**config.mk**
```make
export PLATFORM = asap7
export DESIGN_NAME = hub75_bcm_scheduler
export DESIGN_NICKNAME = d
export VERILOG_FILES = /design/src/rtl/hub75_bcm_scheduler.sv
export SDC_FILE = /design/constraint.sdc
export NUM_CORES = 1
export LEC_CHECK = 0
export BUFFER_PORTS_ARGS = -buffer_cell BUFx2_ASAP7_75t_R
export CAP_MARGIN = 20
export CORE_MARGIN = 2
export CORE_UTILIZATION = 45
export CORNER = BC
export CTS_CLUSTER_DIAMETER = 25
export DETAILED_ROUTE_END_ITERATION = 10
export GPL_TIMING_DRIVEN = 0
export PLACE_DENSITY = 0.67
export SETUP_SLACK_MARGIN = 20.0
export SLEW_MARGIN = 20
export SYNTH_ARGS = -nofsm -noshare
export SYNTH_HDL_FRONTEND = slang
export SYNTH_SLANG_ARGS = --single-unit
```
**constraint.sdc**
```tcl
# times in ps, capacitances in fF
create_clock -name i_clk -period 170 [get_ports i_clk]
set_input_delay 17 -clock i_clk [delete_from_list [all_inputs] [get_ports i_clk]]
set_output_delay 17 -clock i_clk [all_outputs]
set_load 0.5 [all_outputs]
```
**src/rtl/hub75_bcm_scheduler.sv**
```systemverilog
// HUB75 panel sequencer with binary-code-modulated bitplanes.
// Shifting of the next plane overlaps the lit window of the plane just latched.
module hub75_bcm_scheduler #(
  parameter  int unsigned COLS     = 64,
  parameter  int unsigned ROW_BITS = 4,
  parameter  int unsigned PLANES   = 4,
  parameter  int unsigned BASE_ON  = 8,
  localparam int unsigned CW       = $clog2(COLS),
  localparam int unsigned PW       = $clog2(PLANES),
  localparam int unsigned AW       = PW + ROW_BITS + CW
) (
  input  logic                i_clk,
  input  logic                i_rst,
  input  logic                i_enable,
  output logic [AW-1:0]       o_fb_addr,
  input  logic [5:0]          i_fb_data,
  output logic [1:0]          o_data_r,
  output logic [1:0]          o_data_g,
  output logic [1:0]          o_data_b,
  output logic                o_sclk,
  output logic                o_latch,
  output logic                o_blank,
  output logic [ROW_BITS-1:0] o_row,
  output logic                o_frame_done
);

  localparam int unsigned TW = $clog2((BASE_ON << (PLANES - 1)) + 1);
  localparam logic [CW+1:0] STEP_LAST = (CW+2)'(2 * COLS);

  typedef enum logic [2:0] {
    IDLE,
    SHIFT,
    WAIT_ON,
    BLANK,
    LATCH,
    UNBLANK,
    DRAIN
  } state_t;

  state_t              state;
  state_t              state_nx;
  logic [CW+1:0]       step;
  logic [PW-1:0]       plane;
  logic [ROW_BITS-1:0] row;
  logic [TW-1:0]       timer;
  logic                timer_low;

  // step = {col, ph}; step == 2*COLS is the trailing sclk-high clock
  assign o_fb_addr    = {plane, row, step[CW:1]};
  assign o_latch      = (state == LATCH);
  assign o_blank      = (timer == '0);
  assign o_frame_done = (state == UNBLANK) && (plane == PW'(PLANES - 1)) && (row == '1);
  assign timer_low    = (timer <= TW'(1));

  always_comb begin
    state_nx = state;
    unique case (state)
      IDLE:    if (i_enable) state_nx = SHIFT;
      SHIFT:   if (step == STEP_LAST) state_nx = timer_low ? BLANK : WAIT_ON;
      WAIT_ON: if (timer_low) state_nx = BLANK;
      BLANK:   state_nx = LATCH;
      LATCH:   state_nx = UNBLANK;
      UNBLANK: state_nx = i_enable ? SHIFT : DRAIN;
      DRAIN:   if (timer == '0) state_nx = IDLE;
      default: state_nx = IDLE;
    endcase
  end

  always_ff @(posedge i_clk or posedge i_rst) begin
    if (i_rst) begin
      state    <= IDLE;
      step     <= '0;
      plane    <= '0;
      row      <= '0;
      timer    <= '0;
      o_row    <= '0;
      o_sclk   <= 1'b0;
      o_data_r <= '0;
      o_data_g <= '0;
      o_data_b <= '0;
    end else begin
      state <= state_nx;
      // sclk rises on the clock after every ph1, including the trailing one
      o_sclk <= (state == SHIFT) && step[0];

      if (state == SHIFT) step <= step + (CW+2)'(1);
      else                step <= '0;

      if (state == SHIFT && step[0]) begin
        o_data_r <= {i_fb_data[5], i_fb_data[2]};
        o_data_g <= {i_fb_data[4], i_fb_data[1]};
        o_data_b <= {i_fb_data[3], i_fb_data[0]};
      end

      if (state == UNBLANK)  timer <= TW'(BASE_ON << plane);
      else if (timer != '0) timer <= timer - TW'(1);

      if (state == BLANK) o_row <= row;

      if (state == UNBLANK) begin
        plane <= plane + PW'(1);
        if (plane == PW'(PLANES - 1)) row <= row + ROW_BITS'(1);
      end else if (state == DRAIN && timer == '0) begin
        plane <= '0;
        row   <= '0;
      end
    end
  end

endmodule

```
[Word-level counts from Yosys, hierarchy flattened]
Index checks and enable logic that the tools add are counted.
Storage, ports and cells
  register bits: 35
  bits of input ports: 9
  logic and storage cells: 56
Cells by class
  add/sub/neg operators: 4
  order comparisons: 1
  eq/ne operators: 14
  shift-type cells: 1
  mux-type cells: 15
  reductions and logical operators: 11
Operators with widths (number)
  $pmux 3 s7: 1
  $mux 3: 5
  $mux 7: 2
  $mux 4: 3
  $eq 3x3->1 const B: 3
  $add 8x1->8 const B: 1
  $eq 8x8->1 const B: 1
  $mux 8: 1
  $ne 2x2->1 const B: 4
  $le 7x1->1 const B: 1
  $logic_not 7->1: 1
  $reduce_bool 7->1: 1
  $shl 4x2->7 const A: 1
  $sub 7x1->7 const B: 1
  $eq 3x2->1 const B: 2
  $add 4x1->4 const B: 1
  $eq 4x4->1 const B: 1
  $logic_and 1x1->1: 4
  $mux 2: 2
  $reduce_and 4->1: 1
  $reduce_bool 2->1: 2
  $eq 3x1->1 const B: 1
  $logic_not 3->1: 1
  $add 2x1->2 const B: 1
  other kinds (4): 4

[Depth between registers and ports, before layout]
Gate-level depths: netlist of run 1.
  word-level depth: 4
  gate-level depth with buffers: 6
  gate-level depth less buffers: 4

[Worst setup path before layout of run 1]
Ideal clock, no wire load.
  path kind: register -> register
  start: register timer[1]
  end: register plane[1]
  setup time: 5.6 ps
  data arrival time: 161.3 ps
  data required time: 164.4 ps
  path slack: 3.0 ps
  cell stages (with the launch flop): 5
  path buffers: 0
  clock period less this slack: 167.0 ps
  cell sequence: DFFASRHQNx1 > AND3x2 > AND5x2 > NOR3x1 > OR3x2
Between the ends
  cells in the longest elaborated chain, start to end: 3
RTL lines
  start: declaration: RTL line 45  | logic [TW-1:0] timer;
  start signal: assignment: RTL line 95  | if (state == UNBLANK) timer <= TW'(BASE_ON << plane);
  start signal: assignment: RTL line 96  | else if (timer != '0) timer <= timer - TW'(1);
  $logic_not 7->1: RTL line 103  | end else if (state == DRAIN && timer == '0) begin
  $logic_and 1x1->1: RTL line 103
  $reduce_bool 2->1 (no line)
  end signal: assignment: RTL line 101  | plane <= plane + PW'(1);
  end: declaration: RTL line 43  | logic [PW-1:0] plane;
No other way between the ends.
A chain may end at the register's enable or synchronous reset.

[Final worst setup path of run 1]
  start: register state[1]
  end: output port o_frame_done
Between the ends
  cells in the longest elaborated chain, start to end: 3
RTL lines
  start: declaration: RTL line 40  | state_t state;
  start signal: assignment: RTL line 82  | state <= state_nx;
  $eq 3x3->1: RTL line 52  | assign o_frame_done = (state == UNBLANK) && (plane == PW'(PLANES - 1)) && (row == '1);
  $logic_and 1x1->1 (2 in a row): RTL line 52
  end: declaration: RTL line 24  | output logic o_frame_done
No other way between the ends.

==> results of run 1 <==
[kinds of logic (layout without fill, tap and decap cells)]
logic type,count (synthesis),count (layout)
AND/OR/NAND/NOR,70,70
buffers and inverters,50,136
flip-flops,35,35
AO/OA/AOI/OAI,33,33
XOR/XNOR,4,4
adder cells (fa/ha/maj),1,1
other,1,35
[worst paths after layout]
kind / startpoint / endpoint
max in group asynchronous: i_rst / plane[1]
hold reg to reg: o_data_g[0] / o_data_g[0]
hold / removal: i_fb_data[0] / o_data_b[0]
setup / recovery: state[1] / o_frame_done
min in group asynchronous: i_rst / step[2]
setup reg to reg: state[2] / row[3]
[flip-flops by register name, indices dropped and copies added (netlist names)]
name	cells
plane	2
row	4
timer	7
o_row	4
step	8
o_data_r	2
o_sclk	1
state	3
o_data_g	2
o_data_b	2
[layout make-up]
| type | count | area share |
|---|---|---|
| repair buffers | 78 | 0.179 |
| plain buffers | 12 | 0.0331 |
| flip-flops and latches | 35 | 0.338 |
| inverters | 38 | 0.0509 |
| tie cells | 35 | 0.0390 |
| well taps | 56 | 0.0417 |
| clock buffers | 8 | 0.0201 |
| multi-input cells | 108 | 0.298 |
[Yosys cell counts]
| master | count |
|---|---|
| OA21x2 | 10 |
| AO32x1 | 1 |
| AND4x1 | 1 |
| BUFx3 | 3 |
| NAND3x1 | 1 |
| OA211x2 | 3 |
| AND2x2 | 6 |
| MAJx2 | 1 |
| XOR2x2 | 2 |
| AND3x2 | 1 |
| INVx3 | 1 |
| NOR2x1 | 4 |
| OAI22x1 | 3 |
| NOR3x1 | 1 |
| OR3x2 | 1 |
| OR3x1 | 8 |
| INVx1 | 35 |
| INVx2 | 2 |
| XNOR2x2 | 2 |
| OR4x1 | 3 |
| AND5x1 | 2 |
| AOI21x1 | 1 |
| AO21x1 | 11 |
| NAND2x1 | 10 |
| AND5x2 | 1 |
| OAI21x1 | 4 |
| OR3x4 | 2 |
| AND3x1 | 18 |
| OR2x2 | 8 |
| TIEHIx1 | 1 |
| BUFx2 | 9 |
| AND4x2 | 1 |
| DFFASRHQNx1 | 35 |
| OR5x1 | 2 |
[worst min-delay path, delay by kind of cell]
kind                   cells  cell delay, ps
AND/OR/NAND/NOR            1              15
AO/OA/AOI/OAI              1              11
buffers and inverters      1              10
[power by group through the flow]
stage | clock network, uW | logic, uW | registers (uW)
2_1_floorplan | 0 | 20.6 | 202
3_3_place_gp | 0 | 29.8 | 202
3_5_place_dp | 0 | 29.7 | 202
4_1_cts | 202 | 29.8 | 195
5_1_grt | 209 | 38.1 | 195
6_report | 199 | 35.6 | 195
[repair_timing]
item                                   4_1_cts  5_1_grt
hold buffers                                 0        4
endpoints found under the hold margin        0        7
cloned                                       0        0
setup buffers                               24       14
gates resized for setup                     32       14
setup endpoints to repair                   31       43
pin swaps                                   18       14
[metal layers]
metal | part of all wire | up-vias | track usage
M6 | 0 | 0 | 0
M2 | 0.37 | 1146 | 0.0998
M7 | 0 | - | 0
M1 | - | 831 | -
M3 | 0.50 | 108 | 0.101
M5 | 0.049 | 0 | 0.0164
M4 | 0.080 | 28 | 0.0160
[through the flow]
| step | instance area, um^2 | setup slack (ps) | power (uW) | cells | utilization |
|---|---|---|---|---|---|
| floorplan | 28.9 | 6.06 | 222 | 228 | - |
| global route | 39.2 | -27.8 | 443 | 370 | 0.676 |
| global placement | 33.0 | -0.391 | 231 | 318 | 0.569 |
| CTS | 36.9 | -22.4 | 427 | 350 | 0.637 |
| finish | 39.2 | -21.5 | 430 | 370 | 0.676 |
| detailed placement | 33.0 | -0.527 | 231 | 318 | 0.569 |
==> impl_results.md, run 1 <==
- CTS tree: built
- Count of final hold-check violations: 0
- Leakage Power: 0.0276 uW
- Post-synthesis compound-gate area fraction: 0.129
- Failing checks: negative setup slack
- HP Class: primary input to flip-flop
- TritonCTS Buffers: 5
- Final setup skew: 3.60 ps
- Die Ht: approximately 12 um
- Adder-cell share of the synthesized area: 0.00486
- Max cap viols: 0
- Fillers: 330
- NetSw: 120 uW
- Worst slew pin tran: ~40 ps
- Critical Path Sink Type: primary output
- Drt wl/cell: 1.49 um
- Crit path largest cell delay: around 45 ps
- Share of cells above drive strength 1: 0.484
- Yosys top cell area share: 0.492
- Die W: about 12 um
- RSZ-0062 raised after global routing: yes
- Cell Pwr Density: 11,000 nW/um^2
- Core area: 58.0 um^2
- Setup TNS: -85.6 ps
- First-pass DRT Iterations: 3
- Syn avg cell area: 0.139 um^2
- Synthesized instance count: 194
- Slew HR: 0.872
- Final Net Count: between 300 and 400
- Grt total ovfl: 0
- Setup Crit Path Kind: flip-flop to primary output
- Vias/cell: 5.71
- Hold Path Depth: 3
- Wire length on M2: 205 um
- Vias: 2,113
- Slew Limit Fails: 0
- DRT iter0 DRCs: 39
- Switching Share: 0.279
- Max Fclk: 5220 MHz
- Main combinational cell family by area after synthesis: simple AND/OR/NAND/NOR gates
- Status: finished, violations left
- Most frequent cells in the layout: BUFx3, BUFx2, DFFASRHQNx1, TIEHIx1, INVx1
- Peak supply drop: 3.38 mV
- Reg2reg path depth: 8
- # diodes: 0
- Seq/Total Area, Yosys: 0.492
- Most common cell after layout, fill and taps aside: BUFx3
- Simple-gate share of the synthesized area: 0.252
- Post-synthesis xor/xnor area fraction: 0.0238
- Combinational power share: 0.083
- Clock power share: 0.463
- Starting density of the core: 0.466
- Hold_ws: ~2.6 ps
- Total buffers and inverters traversed by the critical path: 4
- #FFs+latches synth: 35
- Reg power frac: 0.454
- CP max FO: 2
- I/O Buffers: 34
- Setup violations, final: 16
- Worst-Skew Late Latency: roughly 38 ps
- CP arrival: about 170 ps
- Post-synth cell types: 34
- Flop2flop setup slack: -7 ps
- Reg clk slew, reported paths: 22 ps
- Area of the mapped netlist: 27.0 um^2
- Yosys warnings: 1
- Area growth from synthesis to layout: 45.3%
- Synth area leader: DFFASRHQNx1
- CP Cell Sequence: BUFx6f -> INVx5 -> OR5x1 -> OR3x1 -> INVx1 -> BUFx3
- CP top delay family: simple AND/OR/NAND/NOR gates
- Final antenna-violating net count: 0
- M4 wire length: 44 um
- Clk buf depth: 2
- Slowest library cell on the worst path: DFFASRHQNx1
- All-Layer GR Usage: 0.0480
- Dpl hpwl: 369 um
- DRC: 0
- WP depth: 6
- Global-route wire length before repair: 866 um
- Num rows: 28
- Die area: 138 um^2
- Crit path time final: roughly 190 ps
- Largest net degree at the start of global routing: 36
- # IOs: 35
- Drt total wl: 552 um
- Worst endpoint required time: 153 ps
- Largest cells by area after synthesis: DFFASRHQNx1, AND3x1, INVx1, OA21x2, AO21x1
- Routed wl M3: 275 um
- Final critical-path share of the clock period: 1.13
- Root Buffer: BUFx2
- Sink Count: 35
- Area of the multi-input gates: 11.7 um^2
- Startpoint types: flip-flop
- Internal Dissipation: 310 uW
- Vias in the first global route: 1,860
- Placer Congestion: approximately 0.55
- H-tree levels: 2
- Worst Slack Setup Final: -21.5 ps
- Storage cell area: 13.3 um^2
(Power assumes the default switching activity.)
==> run 2, diff against run 1 <==
--- a/config.mk
+++ b/config.mk
@@ -7,7 +7,8 @@
 export LEC_CHECK = 0
 export BUFFER_PORTS_ARGS = -buffer_cell BUFx2_ASAP7_75t_R
 export CAP_MARGIN = 20
-export CORE_MARGIN = 2
+export CORE_ASPECT_RATIO = 1.75
+export CORE_MARGIN = 1
 export CORE_UTILIZATION = 45
 export CORNER = BC
 export CTS_CLUSTER_DIAMETER = 25
@@ -19,3 +20,4 @@
 export SYNTH_ARGS = -nofsm -noshare
 export SYNTH_HDL_FRONTEND = slang
 export SYNTH_SLANG_ARGS = --single-unit
+export TNS_END_PERCENT = 50
==> run 2 against run 1 <==
Compared with the run above:
- the flow still finishes with violations (negative setup slack)
- setup slack got worse by 5.3 ps
- sequential cell count unchanged
- global-route usage increased by 2.4 points
- critical path type unchanged
- highest routed layer unchanged
==> impl_results.md, run 2 (synthesis gave the netlist of run 1 again) <==
- Max cap viols: 0 (unchanged)
- H-tree levels: 2 (unchanged)
- Slew Limit Fails: 0 (unchanged)
- CP max FO: 2 (unchanged)
- CP arrival: 180 ps (+5 ps)
- Final instance area: 40.3 um^2 (+2.8%)
- Most frequent cells in the layout: BUFx3, BUFx2, DFFASRHQNx1, TIEHIx1, INVx1
- Largest net degree at the start of global routing: 36 (unchanged)
- Drt total wl: 559 um (+1.3%)
- Reg2reg path depth: 7 (-1)
- Die Ht: 12.2 um (+4.3%)
- Setup TNS: -43.5 ps (+42.1 ps)
- Vias/cell: 5.30 (-7.2%)
- All-Layer GR Usage: 0.0723 (+0.0243)
- Worst slew pin tran: 66.7 ps (+25.8 ps)
- Slew HR: 0.792 (-0.0807)
- Die area: 96.2 um^2 (-30%)
- Hold_ws: 11.0 ps (+8.41 ps)
- Grt total ovfl: 0 (unchanged)
- Vias in the first global route: 2,055 (+10%)
- Final critical-path share of the clock period: 1.16 (+0.0310)
- Most common cell after layout, fill and taps aside: BUFx3
- Startpoint types: flip-flop
- Root Buffer: BUFx2
- Biggest register: step
- Wire length on M2: 180 um (-12%)
- Area of the multi-input gates: 12.0 um^2 (+2.5%)
- Leakage Power: 0.0283 uW (+2.7%)
- M4 wire length: 39 um (-11%)
- Share of cells above drive strength 1: 0.495 (+0.0112)
- Regs by FF count: step: 8 flops, timer: 7 flops
- Max Fclk: 5080 MHz (-2.7%)
- Vias: 2,073 (-1.9%)
- Max FFs per register: 8 (unchanged)
- Num rows: 37 (+32%)
- Status: finished, violations left
- Reg clk slew, reported paths: 25 ps (+3 ps)
- Storage cell area: 13.3 um^2 (unchanged)
- Reg-to-Reg End: state[0]
- CP Capture Point: o_frame_done
- # diodes: 0 (unchanged)
- DRC: 0 (unchanged)
- RSZ-0062 raised after global routing: yes
- Peak supply drop: 6.22 mV (+84%)
- DRT iter0 DRCs: 29 (-26%)
- Final antenna-violating net count: 0 (unchanged)
- Drt wl/cell: 1.43 um (-4.2%)
- Setup Crit Path Kind: flip-flop to primary output
- Placer Congestion: 0.533 (-3.5%)
- CP Launch Point: state[1]
- Starting density of the core: 0.468 (+0.00200)
- HP Class: primary input to flip-flop
- CTS tree: built
- Final Net Count: 325 (+0.93%)
- Global-route wire length before repair: 877 um (+1.3%)
- Worst endpoint required time: 153 ps (about the same)
- Core area: 57.7 um^2 (-0.43%)
- Area growth from synthesis to layout: 49.3%
- Reg2Reg Launch Point: state[1]
- Cell Area, Placed: 33.4 um^2 (+1.4%)
- Failing checks: negative setup slack
- Count of final hold-check violations: 0 (unchanged)
- Crit path time final: 197 ps (+5.28 ps)
- Critical Path Sink Type: primary output
- Setup violations, final: 4 (-12)
- First-pass DRT Iterations: 4 (+1)
- I/O Buffers: 34 (unchanged)
- Sink Count: 35 (unchanged)
- TritonCTS Buffers: 5 (unchanged)
- Flop2flop setup slack: -6 ps (about the same)
- Fillers: 328 (-0.61%)
- Routed wl M3: 317 um (+15%)
- Dpl hpwl: 345 um (-6.4%)
- # IOs: 35 (unchanged)
- Worst Slack Setup Final: -26.7 ps (-5.28 ps)
- Final setup skew: 4.10 ps (+0.495 ps)
- Worst-Skew Late Latency: 39 ps (about the same)
- Cell Pwr Density: 10,700 nW/um^2 (-2.7%)
- Tot Pwr: 430 uW (about the same)
- Clk buf depth: 2 (unchanged)
- Die W: 7.85 um (-33%)
==> run 2: cell types whose count changed in the layout (fill, tap and decap cells not counted), sizes merged <==
cell and delta:
BUF +3
==> run 2: worst min-delay path by stage <==
stage	startpoint	endpoint	slack, ps	cells after the start
2_1_floorplan	i_fb_data[0]	o_data_b[0]	32	2
3_3_place_gp	i_fb_data[3]	o_data_b[1]	44	3
3_5_place_dp	i_fb_data[2]	o_data_r[0]	44	3
4_1_cts	i_enable	state[0]	9	4
5_1_grt	i_enable	state[0]	8	4
6_report	i_enable	state[0]	11	4
==> run 2: where the power goes <==
part	leakage [uW]	switching [uW]	total, uW	internal, uW
sequential	0.00374	0.785	195	194
combinational	0.0241	20.0	37.0	17.0
clock	0.000533	104	198	94.0
total	0.0283	125	430	305
==> run 2: routing by layer <==
metal  vias to the layer above  part of all wire  global-route usage
M2                        1123              0.32               0.134
M6                           0                 0                   0
M3                          88              0.57               0.159
M7                           -                 0                   0
M5                           0             0.039              0.0311
M1                         837                 -                   -
M4                          25             0.070              0.0272
==> run 2: cell type report <==
type                            instances  share of cell area
Tap cell                               74              0.0536
Buffer                                 12              0.0329
Timing Repair Buffer                   81               0.181
Tie cell                               35              0.0380
Clock buffer                            8              0.0185
Sequential cell                        35               0.329
Inverter                               38              0.0496
Multi-Input combinational cell        108               0.298
==> run 2: what timing repair did <==
action / in CTS / in global routing
hold buffers: 6 / 2
setup buffers: 23 / 12
endpoints found under the hold margin: 6 / 9
gates cloned: 1 / 1
pin swaps: 21 / 19
endpoints found under the setup margin: 33 / 47
gates resized for setup: 35 / 26
==> run 2: through the flow <==
stage / util / setup WS [ps] / std cells
2_1_floorplan: - / 6.06 / 228
3_3_place_gp: 0.579 / -5.06 / 336
3_5_place_dp: 0.579 / -4.55 / 336
4_1_cts: 0.655 / -26.6 / 374
5_1_grt: 0.698 / -32.1 / 391
6_report: 0.698 / -26.7 / 391
==> run 2: worst max-delay path, cell delays in order (launching register included) <==
cell,delay [ps]
DFFASRHQNx1,46
BUFx6f,16
INVx5,4
OR5x1,32
OR3x1,23
INVx1,7
BUFx3,12
==> run 3, diff against run 2 <==
--- a/config.mk
+++ b/config.mk
@@ -11,6 +11,7 @@
 export CORE_MARGIN = 1
 export CORE_UTILIZATION = 45
 export CORNER = BC
+export CTS_BUF_LIST = BUFx2_ASAP7_75t_R
 export CTS_CLUSTER_DIAMETER = 25
 export DETAILED_ROUTE_END_ITERATION = 10
 export GPL_TIMING_DRIVEN = 0
==> run 3 against run 2 <==
Compared with the run above:
- the flow still finishes with violations (negative setup slack)
- sequential power about the same
- critical endpoint unchanged
- sequential share of layout area down 0.059 points
- clock skew about the same
- maximum frequency down 0.21%
- critical path type unchanged
- register-to-register slack about the same
- largest cell class unchanged
- via count up 2.1%
- count of clock-buffer cells in the layout down 1
- first-iteration DRC count down 17%
- highest routed layer unchanged
- final area up 0.18%
- critical path depth unchanged
- combinational power about the same
- die area unchanged
==> impl_results.md, run 3 (synthesis gave the netlist of run 1 again) <==
- Worst-Skew Late Latency: 39 ps (about the same)
- CP max FO: 2 (unchanged)
- Dpl hpwl: 345 um (unchanged)
- Placer Congestion: 0.533 (unchanged)
- H-tree levels: 2 (unchanged)
- Switching Share: 0.317 (+0.0276)
- All-Layer GR Usage: 0.0725 (+0.000228)
- Die W: 7.85 um (unchanged)
- Setup TNS: -46.9 ps (-3.38 ps)
- CTS tree: built
- Vias: 2,116 (+2.1%)
- # IOs: 35 (unchanged)
- NetSw: 125 uW (about the same)
- Failing checks: negative setup slack
- Combinational power share: 0.094 (+0.008)
- Drt total wl: 566 um (+1.3%)
- Clk buf depth: 2 (unchanged)
- First-pass DRT Iterations: 4 (unchanged)
- CP arrival: 180 ps (about the same)
- Slew Limit Fails: 0 (unchanged)
- Slowest library cell on the worst path: DFFASRHQNx1
- Vias in the first global route: 2,060 (+0.24%)
- Hold_ws: 10.9 ps (-0.0508 ps)
- Most frequent cells in the layout: BUFx3, BUFx2, DFFASRHQNx1, TIEHIx1, INVx1
- Setup violations, final: 6 (+2)
- Num rows: 37 (unchanged)
- Worst slew pin tran: 67.4 ps (+0.701 ps)
- Max cap viols: 0 (unchanged)
- Max Fclk: 5070 MHz (-0.21%)
- Startpoint types: flip-flop
- Peak supply drop: 6.18 mV (-0.55%)
- Internal Dissipation: 268 uW (-12%)
- Final Net Count: 327 (+0.62%)
- Cell Pwr Density: 9720 nW/um^2 (-8.9%)
- DRC: 0 (unchanged)
- Crit path largest cell delay: 46 ps (about the same)
- Count of final hold-check violations: 0 (unchanged)
- Global-route wire length before repair: 880 um (+0.34%)
- # diodes: 0 (unchanged)
- RSZ-0062 raised after global routing: yes
- HP Class: primary input to flip-flop
- Hold Path Depth: 4 (unchanged)
- CP Cell Sequence: BUFx6f -> INVx5 -> OR5x1 -> OR3x1 -> INVx1 -> BUFx3
- Worst endpoint required time: 153 ps (about the same)
- Core area: 57.7 um^2 (unchanged)
- Reg power frac: 0.497 (+0.043)
- TritonCTS Buffers: 5 (unchanged)
- Reg clk slew, reported paths: 25 ps (about the same)
- Root Buffer: BUFx2
- Regs by FF count: step: 8 flops, timer: 7 flops
- Sink Count: 35 (unchanged)
- Starting density of the core: 0.468 (unchanged)
- Worst Slack Setup Final: -27.1 ps (-0.407 ps)
- Setup Crit Path Kind: flip-flop to primary output
- I/O Buffers: 34 (unchanged)
- Final setup skew: 4.14 ps (+0.0482 ps)
- Crit path time final: 197 ps (+0.407 ps)
- Die Ht: 12.2 um (unchanged)
- Drt wl/cell: 1.44 um (+0.74%)
- Final critical-path share of the clock period: 1.16 (+0.00240)
- Status: finished, violations left
- Max FFs per register: 8 (unchanged)
- Slew HR: 0.789 (-0.00219)
- DRT iter0 DRCs: 24 (-17%)
- Final Core Density: 0.699 (+0.00126)
- Tot Pwr: 392 uW (-8.8%)
- Most common cell after layout, fill and taps aside: BUFx3
- Final instance area: 40.4 um^2 (+0.18%)
- Largest net degree at the start of global routing: 36 (unchanged)
- Critical Path Sink Type: primary output
- Clock power share: 0.408 (-0.052)
- Final antenna-violating net count: 0 (unchanged)
- Die area: 96.2 um^2 (unchanged)
- Cell Area, Placed: 33.4 um^2 (unchanged)
- Share of cells above drive strength 1: 0.498 (+0.00316)
- Grt total ovfl: 0 (unchanged)
- Biggest register: step
- Area growth from synthesis to layout: 49.5%
- Leakage Power: 0.0285 uW (+0.46%)
- Reg2reg path depth: 7 (unchanged)
- Vias/cell: 5.38 (+1.6%)
[run 3: cell types whose count changed in the layout (fill, tap and decap cells not counted), sizes merged]
cell and change:
INV +1, BUF +1
[run 3: timing repair]
action                                  4_1_cts  5_1_grt
hold endpoints to repair                      6        9
resized for setup                            35       27
hold buffers                                  6        2
endpoints found under the setup margin       33       47
pin swaps                                    21       21
gates cloned                                  1        1
setup buffers                                23       14
[run 3: area by class of cell]
| cell class | instances | area (um^2) |
|---|---|---|
| flip-flops and latches | 35 | 13.3 |
| clock inverters | 1 | 0.0583 |
| clock buffers | 7 | 0.510 |
| fillers | 334 | 17.4 |
| repair buffers | 83 | 7.52 |
| tie cells | 35 | 1.53 |
| well taps | 74 | 2.16 |
| inverters | 38 | 2.00 |
| plain buffers | 12 | 1.33 |
| multi-input cells | 108 | 12.0 |
[run 3: metrics by stage]
step	instances	setup slack, ps
6_report	393	-27.1
5_1_grt	393	-32.3
4_1_cts	374	-26.6
3_5_place_dp	336	-4.55
3_3_place_gp	336	-5.06
2_1_floorplan	228	6.06
[run 3: power by group through the flow]
stage	Sequential, uW	Combinational, uW	Clock (uW)
global placement	202	29.5	0
global route	195	39.7	173
detailed placement	202	29.6	0
finish	195	37.1	160
floorplan	202	20.6	0
CTS	195	32.8	164
[run 3: worst max-delay path, delay by kind of cell (launching register included)]
family / cells / cell delay, ps
simple gates: 2 / 55
buf+inv: 4 / 39
flops: 1 / 46
[run 3: layer usage]
| layer | wire length, um | track usage | up-vias | share of wire |
|---|---|---|---|---|
| M1 | - | - | 841 | - |
| M2 | 185 | 0.135 | 1174 | 0.33 |
| M3 | 320 | 0.160 | 78 | 0.57 |
| M4 | 38 | 0.0272 | 23 | 0.067 |
| M5 | 21 | 0.0311 | 0 | 0.037 |
| M6 | 0 | 0 | 0 | 0 |
| M7 | 0 | 0 | - | 0 |
[run 3: final timing paths]
kind	to	slack, ps	start
min in group asynchronous	row[3]	13	i_rst
max in group asynchronous	step[2]	88	i_rst
worst min-delay path	state[0]	11	i_enable
worst max-delay path	o_frame_done	-27	state[1]
worst max register to register	state[0]	-7	state[1]
worst min register to register	timer[6]	49	timer[6]
